File: src/rtl/fetch_pkg.sv
// Shared types and constants for the instruction fetch stage.
// Holds the request state encoding, the fetch-entry layout and PC helpers.
package fetch_pkg;

  typedef enum logic [1:0] {
    S_ISSUE = 2'd0,
    S_WAIT  = 2'd1,
    S_DROP  = 2'd2
  } fetch_state_e;

  localparam int unsigned     DATA_W           = 32;
  localparam logic [31:0]     INSTR_NOP        = 32'h0000_0013;
  localparam logic [31:0]     PC_STEP          = 32'd4;
  localparam logic [31:0]     DEFAULT_RESET_PC = 32'h0000_0000;

  typedef struct packed {
    logic [DATA_W-1:0] instr;
    logic [31:0]       pc;
  } fetch_entry_t;

  function automatic logic [31:0] align_word(input logic [31:0] addr);
    return {addr[31:2], 2'b00};
  endfunction

endpackage

File: src/rtl/fetch_skid_buf.sv
// One-entry holding register for a fetched {instr, pc} pair that arrives
// while decode is stalled; clear wins over push and pop.
module fetch_skid_buf
  import fetch_pkg::*;
(
  input  logic         clk,
  input  logic         rst,
  input  logic         push,
  input  logic         pop,
  input  logic         clear,
  input  fetch_entry_t din,
  output fetch_entry_t dout,
  output logic         full
);

  fetch_entry_t entry_p0;
  logic         full_p0;

  always_ff @(posedge clk) begin
    if (rst || clear) begin
      full_p0 <= 1'b0;
    end else if (push) begin
      full_p0 <= 1'b1;
    end else if (pop) begin
      full_p0 <= 1'b0;
    end
  end

  always_ff @(posedge clk) begin
    if (push) begin
      entry_p0 <= din;
    end
  end

  assign dout = entry_p0;
  assign full = full_p0;

endmodule

File: src/rtl/fetch.sv
// Instruction fetch stage: single-outstanding memory port, PC/redirect
// handling and a decode-facing output register backed by a skid entry.
module fetch
  import fetch_pkg::*;
#(
  parameter logic [31:0] RESET_PC = DEFAULT_RESET_PC
) (
  input  logic        clk,
  input  logic        rst,
  output logic        imem_req,
  output logic [31:0] imem_addr,
  input  logic        imem_gnt,
  input  logic        imem_rvalid,
  input  logic [31:0] imem_rdata,
  input  logic        redirect_en,
  input  logic [31:0] redirect_pc,
  input  logic        stall,
  output logic [31:0] instruction,
  output logic [31:0] pc_address,
  output logic        valid
);

  fetch_state_e state_q, state_d;

  logic [31:0]       fetch_pc_p0;
  logic [31:0]       inflight_pc_p1;
  logic [DATA_W-1:0] instr_p2;
  logic [31:0]       pc_p2;
  logic              vld_p2;

  logic         issue_ok;
  logic         fire;
  logic         resp_kept;
  logic         out_free;
  logic         skid_push;
  logic         skid_pop;
  logic         skid_full;
  fetch_entry_t skid_din;
  fetch_entry_t skid_dout;

  always_comb begin
    out_free  = !vld_p2 || !stall;
    resp_kept = (state_q == S_WAIT) && imem_rvalid && !redirect_en;
    issue_ok  = (state_q == S_ISSUE) || ((state_q == S_WAIT) && imem_rvalid);
    imem_req  = !rst && !redirect_en && !skid_full && !(vld_p2 && stall) && issue_ok;
    fire      = imem_req && imem_gnt;
    skid_push = resp_kept && !out_free;
    skid_pop  = !redirect_en && !stall && skid_full;
  end

  assign imem_addr = fetch_pc_p0;

  // A redirect with the response in the same cycle leaves nothing pending,
  // so it returns straight to S_ISSUE instead of passing through S_DROP.
  always_comb begin
    state_d = state_q;
    case (state_q)
      S_ISSUE: begin
        if (fire) begin
          state_d = S_WAIT;
        end
      end
      S_WAIT: begin
        if (redirect_en) begin
          state_d = imem_rvalid ? S_ISSUE : S_DROP;
        end else if (imem_rvalid) begin
          state_d = fire ? S_WAIT : S_ISSUE;
        end
      end
      S_DROP: begin
        if (imem_rvalid) begin
          state_d = S_ISSUE;
        end
      end
      default: state_d = S_ISSUE;
    endcase
  end

  always_ff @(posedge clk) begin
    if (rst) begin
      state_q <= S_ISSUE;
    end else begin
      state_q <= state_d;
    end
  end

  // Stage p0: fetch PC
  always_ff @(posedge clk) begin
    if (rst) begin
      fetch_pc_p0 <= RESET_PC;
    end else if (redirect_en) begin
      fetch_pc_p0 <= align_word(redirect_pc);
    end else if (fire) begin
      fetch_pc_p0 <= fetch_pc_p0 + PC_STEP;
    end
  end

  // Stage p1: address of the request in flight
  always_ff @(posedge clk) begin
    if (fire) begin
      inflight_pc_p1 <= fetch_pc_p0;
    end
  end

  assign skid_din = '{instr: imem_rdata, pc: inflight_pc_p1};

  fetch_skid_buf u_skid (
    .clk   (clk),
    .rst   (rst),
    .push  (skid_push),
    .pop   (skid_pop),
    .clear (redirect_en),
    .din   (skid_din),
    .dout  (skid_dout),
    .full  (skid_full)
  );

  // Stage p2: decode-facing output register
  always_ff @(posedge clk) begin
    if (rst) begin
      vld_p2   <= 1'b0;
      instr_p2 <= INSTR_NOP;
      pc_p2    <= RESET_PC;
    end else if (redirect_en) begin
      vld_p2   <= 1'b0;
      instr_p2 <= INSTR_NOP;
    end else if (!stall) begin
      if (skid_full) begin
        vld_p2   <= 1'b1;
        instr_p2 <= skid_dout.instr;
        pc_p2    <= skid_dout.pc;
      end else if (resp_kept) begin
        vld_p2   <= 1'b1;
        instr_p2 <= imem_rdata;
        pc_p2    <= inflight_pc_p1;
      end else begin
        vld_p2   <= 1'b0;
        instr_p2 <= INSTR_NOP;
      end
    end else if (!vld_p2 && resp_kept) begin
      vld_p2   <= 1'b1;
      instr_p2 <= imem_rdata;
      pc_p2    <= inflight_pc_p1;
    end
  end

  assign instruction = instr_p2;
  assign pc_address  = pc_p2;
  assign valid       = vld_p2;

endmodule

File: config.mk
export PLATFORM = asap7
export DESIGN_NAME = fetch
export DESIGN_NICKNAME = d
export VERILOG_FILES = /design/src/rtl/fetch_pkg.sv /design/src/rtl/fetch_skid_buf.sv /design/src/rtl/fetch.sv
export SDC_FILE = /design/constraint.sdc
export NUM_CORES = 1
export LEC_CHECK = 0
export BUFFER_PORTS_ARGS = -buffer_cell BUFx2_ASAP7_75t_R
export CORE_ASPECT_RATIO = 0.75
export CORE_MARGIN = 2.5
export CORE_UTILIZATION = 55
export CORNER = TC
export DETAILED_ROUTE_END_ITERATION = 12
export GPL_TIMING_DRIVEN = 1
export PLACE_DENSITY = 0.79
export SLEW_MARGIN = 40
export SYNTH_ARGS = -nofsm -noshare
export SYNTH_HDL_FRONTEND = slang
export SYNTH_SLANG_ARGS = --single-unit
File: constraint.sdc
# times in ps, capacitances in fF
create_clock -name clk -period 350 [get_ports clk]
set_input_delay 35 -clock clk [delete_from_list [all_inputs] [get_ports clk]]
set_output_delay 35 -clock clk [all_outputs]
set_load 1 [all_outputs]
* Yosys cells after proc, flatten, opt, wreduce, memory -nomap -nowiden
Index checks and enable logic that the tools add are counted.
** Cells by class
- Bitwise logic cells :: 1
- Reductions and logical operators :: 29
- Mux-type cells :: 23
- Equal/unequal tests :: 6
- Add/sub/neg operators :: 1
** Operators by type and width (count)
- $mux 32 :: 10
- $add 32x3->32 const B :: 1
- $logic_and 1x1->1 :: 12
- $mux 2 :: 5
- $logic_not 1->1 :: 7
- $mux 1 :: 7
- $pmux 2 s3 :: 1
- $reduce_and 3->1 :: 2
- $ne 2x2->1 const B :: 2
- $reduce_bool 2->1 :: 2
- $logic_or 1x1->1 :: 3
- $ne 3x3->1 const B :: 1
- $reduce_bool 3->1 :: 1
- $eq 2x1->1 const B :: 1
- $eq 2x2->1 const B :: 1
- $logic_not 2->1 :: 1
- $ne 2x1->1 const B :: 1
- $reduce_or 2->1 :: 1
- $not 1->1 :: 1
** Word-level totals
- Register bits after elaboration :: 196
- Bits of input ports :: 70

* Longest topological paths before layout
Gate-level depths: netlist of run 1.
- Depth after elaboration :: 10
- Mapped depth :: 8
- Depth with buffers taken out :: 5

* By module
From an unflattened synthesis of run 1, not the netlist that was laid out.
** Unflattened totals
- Cell total of the unflattened synthesis :: 1118
- Area, all modules :: 137.008 µm²
** By module, submodules not included
- fetch :: cells each 843, times used 1, seq. area each 37.033 µm², area an instance 100.689 µm²
- fetch_skid_buf :: cells each 275, times used 1, seq. area each 18.954 µm², area an instance 36.319 µm²

* Worst setup path after synthesis of run 1
OpenSTA, ideal clock, no wires.
- Kind :: reg-to-reg
- Start :: register fetch_pc_p0[4], in the netlist imem_addr[4]
- End :: register fetch_pc_p0[21], in the netlist imem_addr[21]
- Data required time :: 344.5 ps
- Data arrival time :: 292.3 ps
- Stages on the path, launching flop included :: 7
- Slack :: 52.1 ps
- Period minus slack after synthesis :: 297.9 ps
- Cell sequence :: DFFHQNx1 OR5x1 OR3x2 BUFx6f OR3x1 AO32x1 AO211x2
** On the way
- Word-level cells in the longest chain between the ends :: 3
** Ends and longest elaborated chain
- start, declared :: RTL line fetch.sv:25 : logic [31:0] fetch_pc_p0;
- start signal, assigned :: RTL line fetch.sv:92 : fetch_pc_p0 <= align_word(redirect_pc);
- start signal, assigned :: RTL line fetch.sv:94 : fetch_pc_p0 <= fetch_pc_p0 + PC_STEP;
- $add 32x3->32 :: RTL line fetch.sv:94
- $mux 32 :: RTL line fetch.sv:93 : end else if (fire) begin
- $mux 32 :: RTL line fetch.sv:91 : end else if (redirect_en) begin
No other way between the ends. The select of a mux whose other input is x is not followed.
A chain may end at the register's enable or synchronous reset.

* Final worst setup path of run 1
- Start :: register state_q[1]
- End :: output port imem_req
** On the way
- Word-level cells in the longest chain between the ends :: 4
- Elaborated cells on any way between the ends :: 5
- Those cells by class :: eq/ne: 1; reduce/logical: 4
** Ends and longest elaborated chain
- start, declared :: RTL line fetch.sv:23 : fetch_state_e state_q, state_d;
- start signal, assigned :: RTL line fetch.sv:83 : state_q <= state_d;
- $eq 2x1->1 :: RTL line fetch.sv:44 : issue_ok = (state_q == S_ISSUE) || ((state_q == S_WAIT) && imem_rvalid);
- $logic_and 1x1->1 :: RTL line fetch.sv:44
- $logic_or 1x1->1 (*) :: RTL line fetch.sv:44
- $logic_and 1x1->1 (*) :: RTL line fetch.sv:45 : imem_req = !rst && !redirect_en && !skid_full && !(vld_p2 && stall) && issue_ok;
- end, declared :: RTL line fetch.sv:10 : output logic imem_req,
Mark *: on every way between the ends. The rest lies on a longest branch, timed or not.

==> results.md, run 1 <==
* Maximum clock insertion buffer count at 2
* Sw Share at 0.262
* Maxcap violations at 0
* DRC at 0
* Final period utilization at 0.962
* Fin Setup TNS at 0 ps
* Internal Power at 1.06 mW
* Worst Hold Class: in2reg
* IO Port Bufs at 161
* Share of power burned in registers at 0.495
* Die X at 22.6 µm
* Full die area at 410 µm²
* Worst-path maximum fanout at 8
* Dpl hpwl at 2.11 mm
* Vias in the first global route at 8454
* Lkg Pwr at 142 nW
* RSZ-0062 raised after global routing: false
* CTS Sinks at 188
* Seq/Total Area, Yosys at 0.431
* N_diodes at 0
* Vias at 9366
* Crit-path slowest cell: DFFHQNx1
* Slew HR at 0.509
* I/O Pins at 168
* Via-to-Cell Ratio at 7.14
* Setup crit start kind: flip-flop
* TritonCTS clock tree: done
* Tot Pwr at 1.43 mW
* Ratio of cells with drive above 1 in the final layout at 0.431
* CTS Root Cell: BUFx4
* Run status: finished, final reports clean
* Die Height at 18.2 µm
* Final Hold Fails at 0
* Fmax at 2970 MHz
* Cell Chain, Critical Path: OA211x2, OA211x2, BUFx3, BUFx2
* Largest net degree at the start of global routing at 47
* Pre-CTS WS at 44.6 ps
* WL final at 2.93 mm
* Yosys reg bits at 188
* Comb power frac at 0.125
* Clock Power Share at 0.380
* Initial Util at 0.561
* Worst setup EP type: primary output
* Worst Max-Slew Pin Slew at 157 ps
* Cell Rows at 48
* Worst-path clk slew at 20 ps
* Core area at 227 µm²
* Cell repeated most along the worst path: OA211x2
* Mapped cell area at 127 µm²
* Global-route wire length before repair at 4.52 mm
* Global router's overall resource usage at 0.0847
* Asr flop ratio synth at 0
* Final setup violation count at 0
* Peak VDD IR at 4560 µV
* Final Non-Filler Cells at 1311
* Gr ovfl total at 0
* Placer congestion estimate at 0.570
* Final Net Count at 1272
* Clk_skew at 7.12 ps
* Psw at 0.375 mW
* Initial DRC count at 194
* Most common cell after layout, fill and taps aside: BUFx2
* CP Class: reg2out
* Final WS setup at 13.2 ps
* Clk Latency, worst-skew pair at 87 ps
* Antenna-violating nets left at 0
* Layout area overhead at 21.3%
* Ys flop type: DFFHQNx1
* Cells after Synth at 956
* 1st-pass router iterations at 4
* Arrival time worst endpoint at 302 ps
* Fin crit period at 337 ps
* Post-synthesis cell type count at 30
* Synth warn at 1
* Max-slew violation count at 0
* DR WL/cell at 2.23 µm
* Mean Syn Cell Area at 0.133 µm²
* Post_cts resized at 0
* Placed insts at 1163
* Cts bufs inserted at 17
* Most frequent cells in the layout: 276 x BUFx2, 188 x DFFHQNx1, 101 x INVx1
* Pwr dens at 9270 mW/mm²
* Htree depth at 4
* CP max stage delay at 61 ps
* Worst path required time at 315 ps
[repair_timing]
item                                   4_1_cts  5_1_grt
setup endpoints to repair                    0        1
endpoints found under the hold margin       68        9
hold buffers                               106        9
setup buffers                                0        1
[stage by stage]
| stage | hold WS [ps] | util | instance area [µm²] |
|---|---|---|---|
| 2_1_floorplan | 41.2 | - | 127 |
| 6_report | 3.00 | 0.680 | 154 |
| 5_1_grt | 0.265 | 0.680 | 154 |
| 3_5_place_dp | 52.3 | 0.612 | 139 |
| 3_3_place_gp | 51.6 | 0.612 | 139 |
| 4_1_cts | 0.907 | 0.677 | 154 |
[registers in the layout, indices dropped and copies added (netlist names)]
| name | flops |
|---|---|
| valid | 1 |
| instruction | 32 |
| state_q | 2 |
| inflight_pc_p1 | 30 |
| u_skid.dout | 62 |
| imem_addr | 30 |
| pc_address | 30 |
| u_skid.full | 1 |
[power by group through the flow]
stage	clock (mW)	combinational, mW	sequential (mW)
3_5_place_dp	0	0.157	0.731
2_1_floorplan	0	0.123	0.725
3_3_place_gp	0	0.155	0.731
6_report	0.543	0.178	0.709
4_1_cts	0.546	0.177	0.709
5_1_grt	0.567	0.187	0.709
[critical path: cells and delay by family, from the launching register on]
kind            cells  cell delay (ps)
flops               1               61
buf+inv             2               54
compound gates      2              100
[synthesized netlist by cell type, drive strengths merged (2+ instances only)]
| master | n | area, µm² |
|---|---|---|
| OR2 | 36 | 3.15 |
| AO211 | 2 | 0.467 |
| AND4 | 3 | 0.306 |
| AOI211 | 31 | 5.42 |
| NOR2 | 59 | 5.16 |
| NAND2 | 71 | 6.21 |
| OAI21 | 6 | 0.700 |
| AO32 | 21 | 2.45 |
| NOR3 | 3 | 0.481 |
| AOI21 | 33 | 3.85 |
| OAI22 | 32 | 4.67 |
| DFFHQN | 188 | 54.8 |
| BUF | 79 | 5.95 |
| AO21 | 48 | 4.20 |
| OA21 | 69 | 7.04 |
| INV | 101 | 4.42 |
| OA211 | 37 | 4.32 |
| OR4 | 15 | 1.53 |
| AND3 | 39 | 3.41 |
| AND2 | 37 | 3.24 |
| XNOR2 | 5 | 0.802 |
| AO22 | 18 | 2.36 |
| OR3 | 16 | 1.41 |
| OR5 | 4 | 0.467 |
[area by class of cell]
class | count | area, µm²
Fill cell | 1146 | 72.5
Tap cell | 96 | 2.80
Clock inverter | 11 | 2.76
Timing Repair Buffer | 303 | 23.1
Tie cell | 4 | 0.175
Inverter | 101 | 4.42
Sequential cell | 188 | 54.8
Multi-Input combinational cell | 587 | 62.0
Clock buffer | 21 | 4.24
[cells by family after synthesis]
kind of cell	share of synthesized area
xor gates and xnor gates	0.00630
AOI/OAI and AO/OA	0.281
buffers and inverters	0.0815
DFF	0.431
other	0.000344
and+or+nand+nor	0.199
[per-layer routing]
metal,global-route usage,routed length (µm),vias up,share of wire
M7,0,0,-,0
M6,0,0,0,0
M5,0.0268,142,2,0.049
M4,0.0290,318,127,0.11
M3,0.157,1320,557,0.45
M2,0.201,1150,4922,0.39
M1,-,-,3758,-
[worst paths after layout]
| check | cells after the start | start | slack, ps | to |
|---|---|---|---|---|
| worst max-delay path | 4 | state_q[1]$_SDFFE_PP0P_ | 13 | imem_req |
| worst min-delay path | 4 | redirect_pc[16] | 3 | imem_addr[16]$_SDFFE_PP0P_ |
| worst max register to register | 7 | state_q[1]$_SDFFE_PP0P_ | 27 | imem_addr[23]$_SDFFE_PP0P_ |
| worst min register to register | 1 | u_skid.dout[14]$_DFFE_PP_ | 52 | u_skid.dout[14]$_DFFE_PP_ |
(Power assumes the default switching activity.)
==> run 2, diff against run 1 <==
--- a/config.mk
+++ b/config.mk
@@ -11,7 +11,7 @@
 export CORE_UTILIZATION = 55
 export CORNER = TC
 export DETAILED_ROUTE_END_ITERATION = 12
-export GPL_TIMING_DRIVEN = 1
+export GPL_TIMING_DRIVEN = 0
 export PLACE_DENSITY = 0.79
 export SLEW_MARGIN = 40
 export SYNTH_ARGS = -nofsm -noshare
==> results.md, run 2 (same netlist as run 1, synthesis figures left out) <==
* Run status: finished, final reports clean
* Layout area overhead at 23.8%
* CTS Sinks at 188
* Final setup violation count at 0
* Maximum clock insertion buffer count at 2
* Worst Max-Slew Pin Slew at 70.0 ps
* DR WL/cell at 2.30 µm
* Full die area at 410 µm²
* Clk_skew at 5.91 ps
* Share of power burned in registers at 0.494
* Cts bufs inserted at 17
* Pre-CTS WS at 10.2 ps
* Worst-path clk slew at 19 ps
* Fin crit period at 339 ps
* Psw at 0.379 mW
* Worst-path maximum fanout at 10
* DRT M2 WL at 1.22 mm
* Internal Power at 1.06 mW
* Lkg Pwr at 145 nW
* Most frequent cells in the layout: 358 x BUFx2, 188 x DFFHQNx1, 101 x INVx1
* CP Class: reg2out
* WL final at 3.15 mm
* Cell Rows at 48
* Via-to-Cell Ratio at 7.16
* Sw Share at 0.264
* Max reg flops at 62
* Vias at 9803
* Max-slew violation count at 0
* Final Net Count at 1331
* Global router's overall resource usage at 0.0908
* Gr ovfl total at 0
* Global-route wire length before repair at 4.75 mm
* Placed cell areas at 142 µm²
* Clk Latency, worst-skew pair at 86 ps
* Routed wl M4 at 347 µm
* Initial Util at 0.561
* 1st-pass router iterations at 4
* Die X at 22.6 µm
* Die Height at 18.2 µm
* N_diodes at 0
* Final Hold Fails at 0
* Htree depth at 4
* Initial DRC count at 260
* Worst path required time at 315 ps
* Ratio of cells with drive above 1 in the final layout at 0.457
* Filler cells at 1190
* DRC at 0
* IO Port Bufs at 160
* Fmax at 2950 MHz
* Final standard cell area without fillers at 158 µm²
* Clock Power Share at 0.377
* Most common cell after layout, fill and taps aside: BUFx2
* Dpl hpwl at 2.37 mm
* CTS Root Cell: BUFx4
* Final WS setup at 10.7 ps
* TritonCTS clock tree: done
* Comb power frac at 0.129
* Slew HR at 0.781
* Setup crit start kind: flip-flop
* Largest net degree at the start of global routing at 19
* Fin Setup TNS at 0 ps
* Worst Hold Class: in2reg
* Final Non-Filler Cells at 1370
* Pwr dens at 9110 mW/mm²
* Maxcap violations at 0
* Placed insts at 1215
* Antenna-violating nets left at 0
* Tot Pwr at 1.43 mW
* M3 wire len at 1.41 mm
* Final period utilization at 0.970
* Core area at 227 µm²
* Register-to-register setup slack at 25 ps
* Vias in the first global route at 8927
* Worst setup EP type: primary output
* Placer congestion estimate at 0.575
* Peak VDD IR at 4600 µV
* I/O Pins at 168
* Arrival time worst endpoint at 304 ps
run 2: cell types whose count changed in the layout (fill, tap and decap cells not counted), sizes merged:
cell	delta
CKINVDC	-1
INV	+1
BUF	+59
run 2: critical path, stage by stage (launching register included):
cell and delay, ps:
DFFHQNx1 58, OA211x2 47, OA211x2 48, BUFx2 37, BUFx2 28
run 2: power groups by stage:
| stage | sequential, mW | combinational [mW] | clock [mW] |
|---|---|---|---|
| 3_3_place_gp | 0.731 | 0.159 | 0 |
| 3_5_place_dp | 0.732 | 0.161 | 0 |
| 5_1_grt | 0.710 | 0.193 | 0.561 |
| 6_report | 0.709 | 0.185 | 0.541 |
| 2_1_floorplan | 0.725 | 0.123 | 0 |
| 4_1_cts | 0.709 | 0.183 | 0.542 |
run 2: timing repair:
item,4_1_cts,5_1_grt
pin swaps,0,0
hold endpoints to repair,69,8
setup buffers,1,1
hold buffers,113,8
endpoints found under the setup margin,1,1
gates resized for setup,0,0
run 2: layer usage:
layer | part of all wire | vias to the layer above | GRT usage
M7 | 0 | - | 0
M6 | 0 | 0 | 0
M5 | 0.053 | 2 | 0.0293
M4 | 0.11 | 137 | 0.0340
M3 | 0.45 | 639 | 0.171
M2 | 0.39 | 5149 | 0.209
M1 | - | 3876 | -
run 2: final timing paths:
kind	to	cells after the start	startpoint
max	imem_req	4	state_q[1]$_SDFFE_PP0P_
min	imem_addr[29]$_SDFFE_PP0P_	4	redirect_pc[29]
max reg2reg	imem_addr[21]$_SDFFE_PP0P_	6	imem_addr[9]$_SDFFE_PP0P_
min reg2reg	u_skid.dout[8]$_DFFE_PP_	1	u_skid.dout[8]$_DFFE_PP_
run 2: metrics by stage:
step / hold WS [ps] / utilization
3_3_place_gp: 51.7 / 0.625
3_5_place_dp: 52.2 / 0.625
5_1_grt: 0.215 / 0.695
6_report: 3.77 / 0.695
4_1_cts: 0.0828 / 0.692
2_1_floorplan: 41.2 / -
run 2: final cells by class:
type                    instances  area [µm²]  share of cell area
plain buffers                  79        5.95              0.0378
clock buffers                  21        4.20              0.0267
clock inverters                11        2.54              0.0161
inverters                     101        4.42              0.0280
multi-input cells             587        62.0               0.393
flip-flops and latches        188        54.8               0.348
well taps                      96        2.80              0.0178
tie cells                       4       0.175             0.00111
repair buffers                283        20.7               0.131
==> run 3, diff against run 2 <==
--- a/config.mk
+++ b/config.mk
@@ -6,13 +6,15 @@
 export NUM_CORES = 1
 export LEC_CHECK = 0
 export BUFFER_PORTS_ARGS = -buffer_cell BUFx2_ASAP7_75t_R
+export CELL_PAD_IN_SITES_DETAIL_PLACEMENT = 1
+export CELL_PAD_IN_SITES_GLOBAL_PLACEMENT = 1
 export CORE_ASPECT_RATIO = 0.75
 export CORE_MARGIN = 2.5
-export CORE_UTILIZATION = 55
+export CORE_UTILIZATION = 45
 export CORNER = TC
 export DETAILED_ROUTE_END_ITERATION = 12
 export GPL_TIMING_DRIVEN = 0
-export PLACE_DENSITY = 0.79
+export PLACE_DENSITY_LB_ADDON = 0.1
 export SLEW_MARGIN = 40
 export SYNTH_ARGS = -nofsm -noshare
 export SYNTH_HDL_FRONTEND = slang
==> results.md, run 3 (same netlist as run 1, synthesis figures left out) <==
* Run status: finished, final reports clean
* Final Hold Fails at 0
* Maximum clock insertion buffer count at 2
* Worst-path maximum fanout at 14
* Hold endpoint: u_skid.dout[60]$_DFFE_PP_
* Final setup violation count at 0
* Htree depth at 4
* Hold Crit Start: imem_rdata[28]
* Register-to-Register Path Depth at 7
* DRC at 0
* Clk Latency, worst-skew pair at 87 ps
* Clk_skew at 6.02 ps
* RSZ-0062 raised after global routing: false
* Dpl hpwl at 2.58 mm
* Cell Rows at 53
* Placer congestion estimate at 0.553
* TritonCTS clock tree: done
* Vias in the first global route at 9297
* Peak VDD IR at 3820 µV
* Fin crit period at 333 ps
* Most common cell after layout, fill and taps aside: BUFx2
* Maxcap violations at 0
* Gr ovfl total at 0
* Worst setup EP type: flip-flop
* Global router's overall resource usage at 0.0851
* Full die area at 478 µm²
* WL final at 3.45 mm
* Max-slew violation count at 0
* Worst path required time at 430 ps
* Filler cells at 2027
* Vias at 9777
* Initial Util at 0.460
* Most frequent cells in the layout: 366 x BUFx2, 188 x DFFHQNx1, 101 x INVx1
* Hold Path Cell Cnt at 4
* Die X at 24.4 µm
* Cts bufs inserted at 17
* Max reg flops at 62
* 1st-pass router iterations at 5
* Via-to-Cell Ratio at 7.04
* Die Height at 19.6 µm
* Final Net Count at 1340
* CTS Sinks at 188
* Pwr dens at 9400 mW/mm²
* Lkg Pwr at 147 nW
* IO Port Bufs at 160
* Initial DRC count at 220
* Final period utilization at 0.952
* Global-route wire length before repair at 5.17 mm
* Worst-path clk slew at 18 ps
* N_diodes at 0
* Slew HR at 0.773
* CTS Root Cell: BUFx4
* Worst Max-Slew Pin Slew at 72.8 ps
* DR WL/cell at 2.49 µm
* Fin Setup TNS at 0 ps
* Setup crit start kind: flip-flop
* GRT Max-Usage Layer: M2
* Routing usage on M4 at 0.0340
* I/O Pins at 168
* Largest net degree at the start of global routing at 17
* Arrival time worst endpoint at 414 ps
* Fmax at 3000 MHz
* Reg2reg end: inflight_pc_p1[18]$_DFFE_PP_
* Worst Hold Class: in2reg
* CP Class: reg2reg
* Antenna-violating nets left at 0
* Ratio of cells with drive above 1 in the final layout at 0.461
* Register-to-register setup slack at 17 ps
* Layout area overhead at 24.3%
* M3 Usage GRT at 0.154
* GR M2 Demand/Resource at 0.205
* Fin util at 0.572
* Launch point of the worst reg-to-reg path: state_q[1]$_SDFFE_PP0P_
* Core area at 277 µm²
-- run 3: changes by cell type in the layout (fill, tap and decap cells not counted) --
| cell | before | now |
|---|---|---|
| INVx5 | 1 | 3 |
| BUFx24 | 1 | 3 |
| CKINVDCx5p33 | 4 | 1 |
| INVx8 | 2 | 0 |
| BUFx3 | 2 | 3 |
| BUFx2 | 358 | 366 |
| BUFx10 | 17 | 19 |
| CKINVDCx8 | 1 | 0 |
| CKINVDCx6p67 | 1 | 0 |
| INVx3 | 1 | 2 |
-- run 3: where the power goes --
part | total, mW | switching (mW) | internal (mW)
combinational | 0.187 | 0.0771 | 0.110
clock | 0.589 | 0.249 | 0.340
sequential | 0.711 | 0.0339 | 0.677
-- run 3: repair_timing --
action                                 4_1_cts  5_1_grt
setup endpoints to repair                    1        1
pin swaps                                    0        0
hold buffers                               110       21
setup buffers                                1        1
endpoints found under the hold margin       69       21
gates resized for setup                      0        1
-- run 3: metal layers --
layer  vias to the layer above  routed length (µm)
M1                        3894                   -
M2                        5287                1470
M3                         470                1510
M4                         126                 322
M5                           0                 155
M6                           0                   0
M7                           -                   0
-- run 3: how the worst max path moves through the flow --
stage                               from                            to  slack, ps  depth (start not counted)
6_report         state_q[1]$_SDFFE_PP0P_  inflight_pc_p1[18]$_DFFE_PP_         17                          7
5_1_grt          state_q[1]$_SDFFE_PP0P_  inflight_pc_p1[13]$_DFFE_PP_        0.6                          7
3_3_place_gp                 redirect_en  inflight_pc_p1[31]$_DFFE_PP_          8                          8
4_1_cts          state_q[1]$_SDFFE_PP0P_                      imem_req          1                          4
2_1_floorplan  imem_addr[4]$_SDFFE_PP0P_    imem_addr[21]$_SDFFE_PP0P_         52                          6
3_5_place_dp                 redirect_en  inflight_pc_p1[31]$_DFFE_PP_          3                          8
-- run 3: area by class of cell --
cell class | count | area [µm²] | area share
inverter | 101 | 4.42 | 0.0279
multi-input combinational | 587 | 62.0 | 0.392
sequential | 188 | 54.8 | 0.347
tap | 106 | 3.09 | 0.0195
tie | 4 | 0.175 | 0.00111
timing repair buffer | 293 | 21.4 | 0.135
buffer | 78 | 5.89 | 0.0373
clock inverter | 7 | 0.889 | 0.00562
clock buffer | 25 | 5.48 | 0.0347
-- run 3: critical path: stages (launching register included) --
cell      delay [ps]
DFFHQNx1          58
OA211x2           47
OA211x2           61
NAND2x1           31
BUFx2             44
BUFx2             49
NAND2x1           14
OA21x2            19
-- run 3: per-stage QoR --
step	hold slack, ps	cell area [µm²]	total power [mW]	std cells	worst slack, ps
global route	-0.203	158	1.52	1389	0.583
floorplan	41.2	127	0.848	959	52.1
CTS	0.331	157	1.49	1368	0.981
detailed placement	52.4	142	0.895	1225	2.91
finish	5.53	158	1.49	1389	16.7
global placement	51.7	142	0.893	1225	7.89
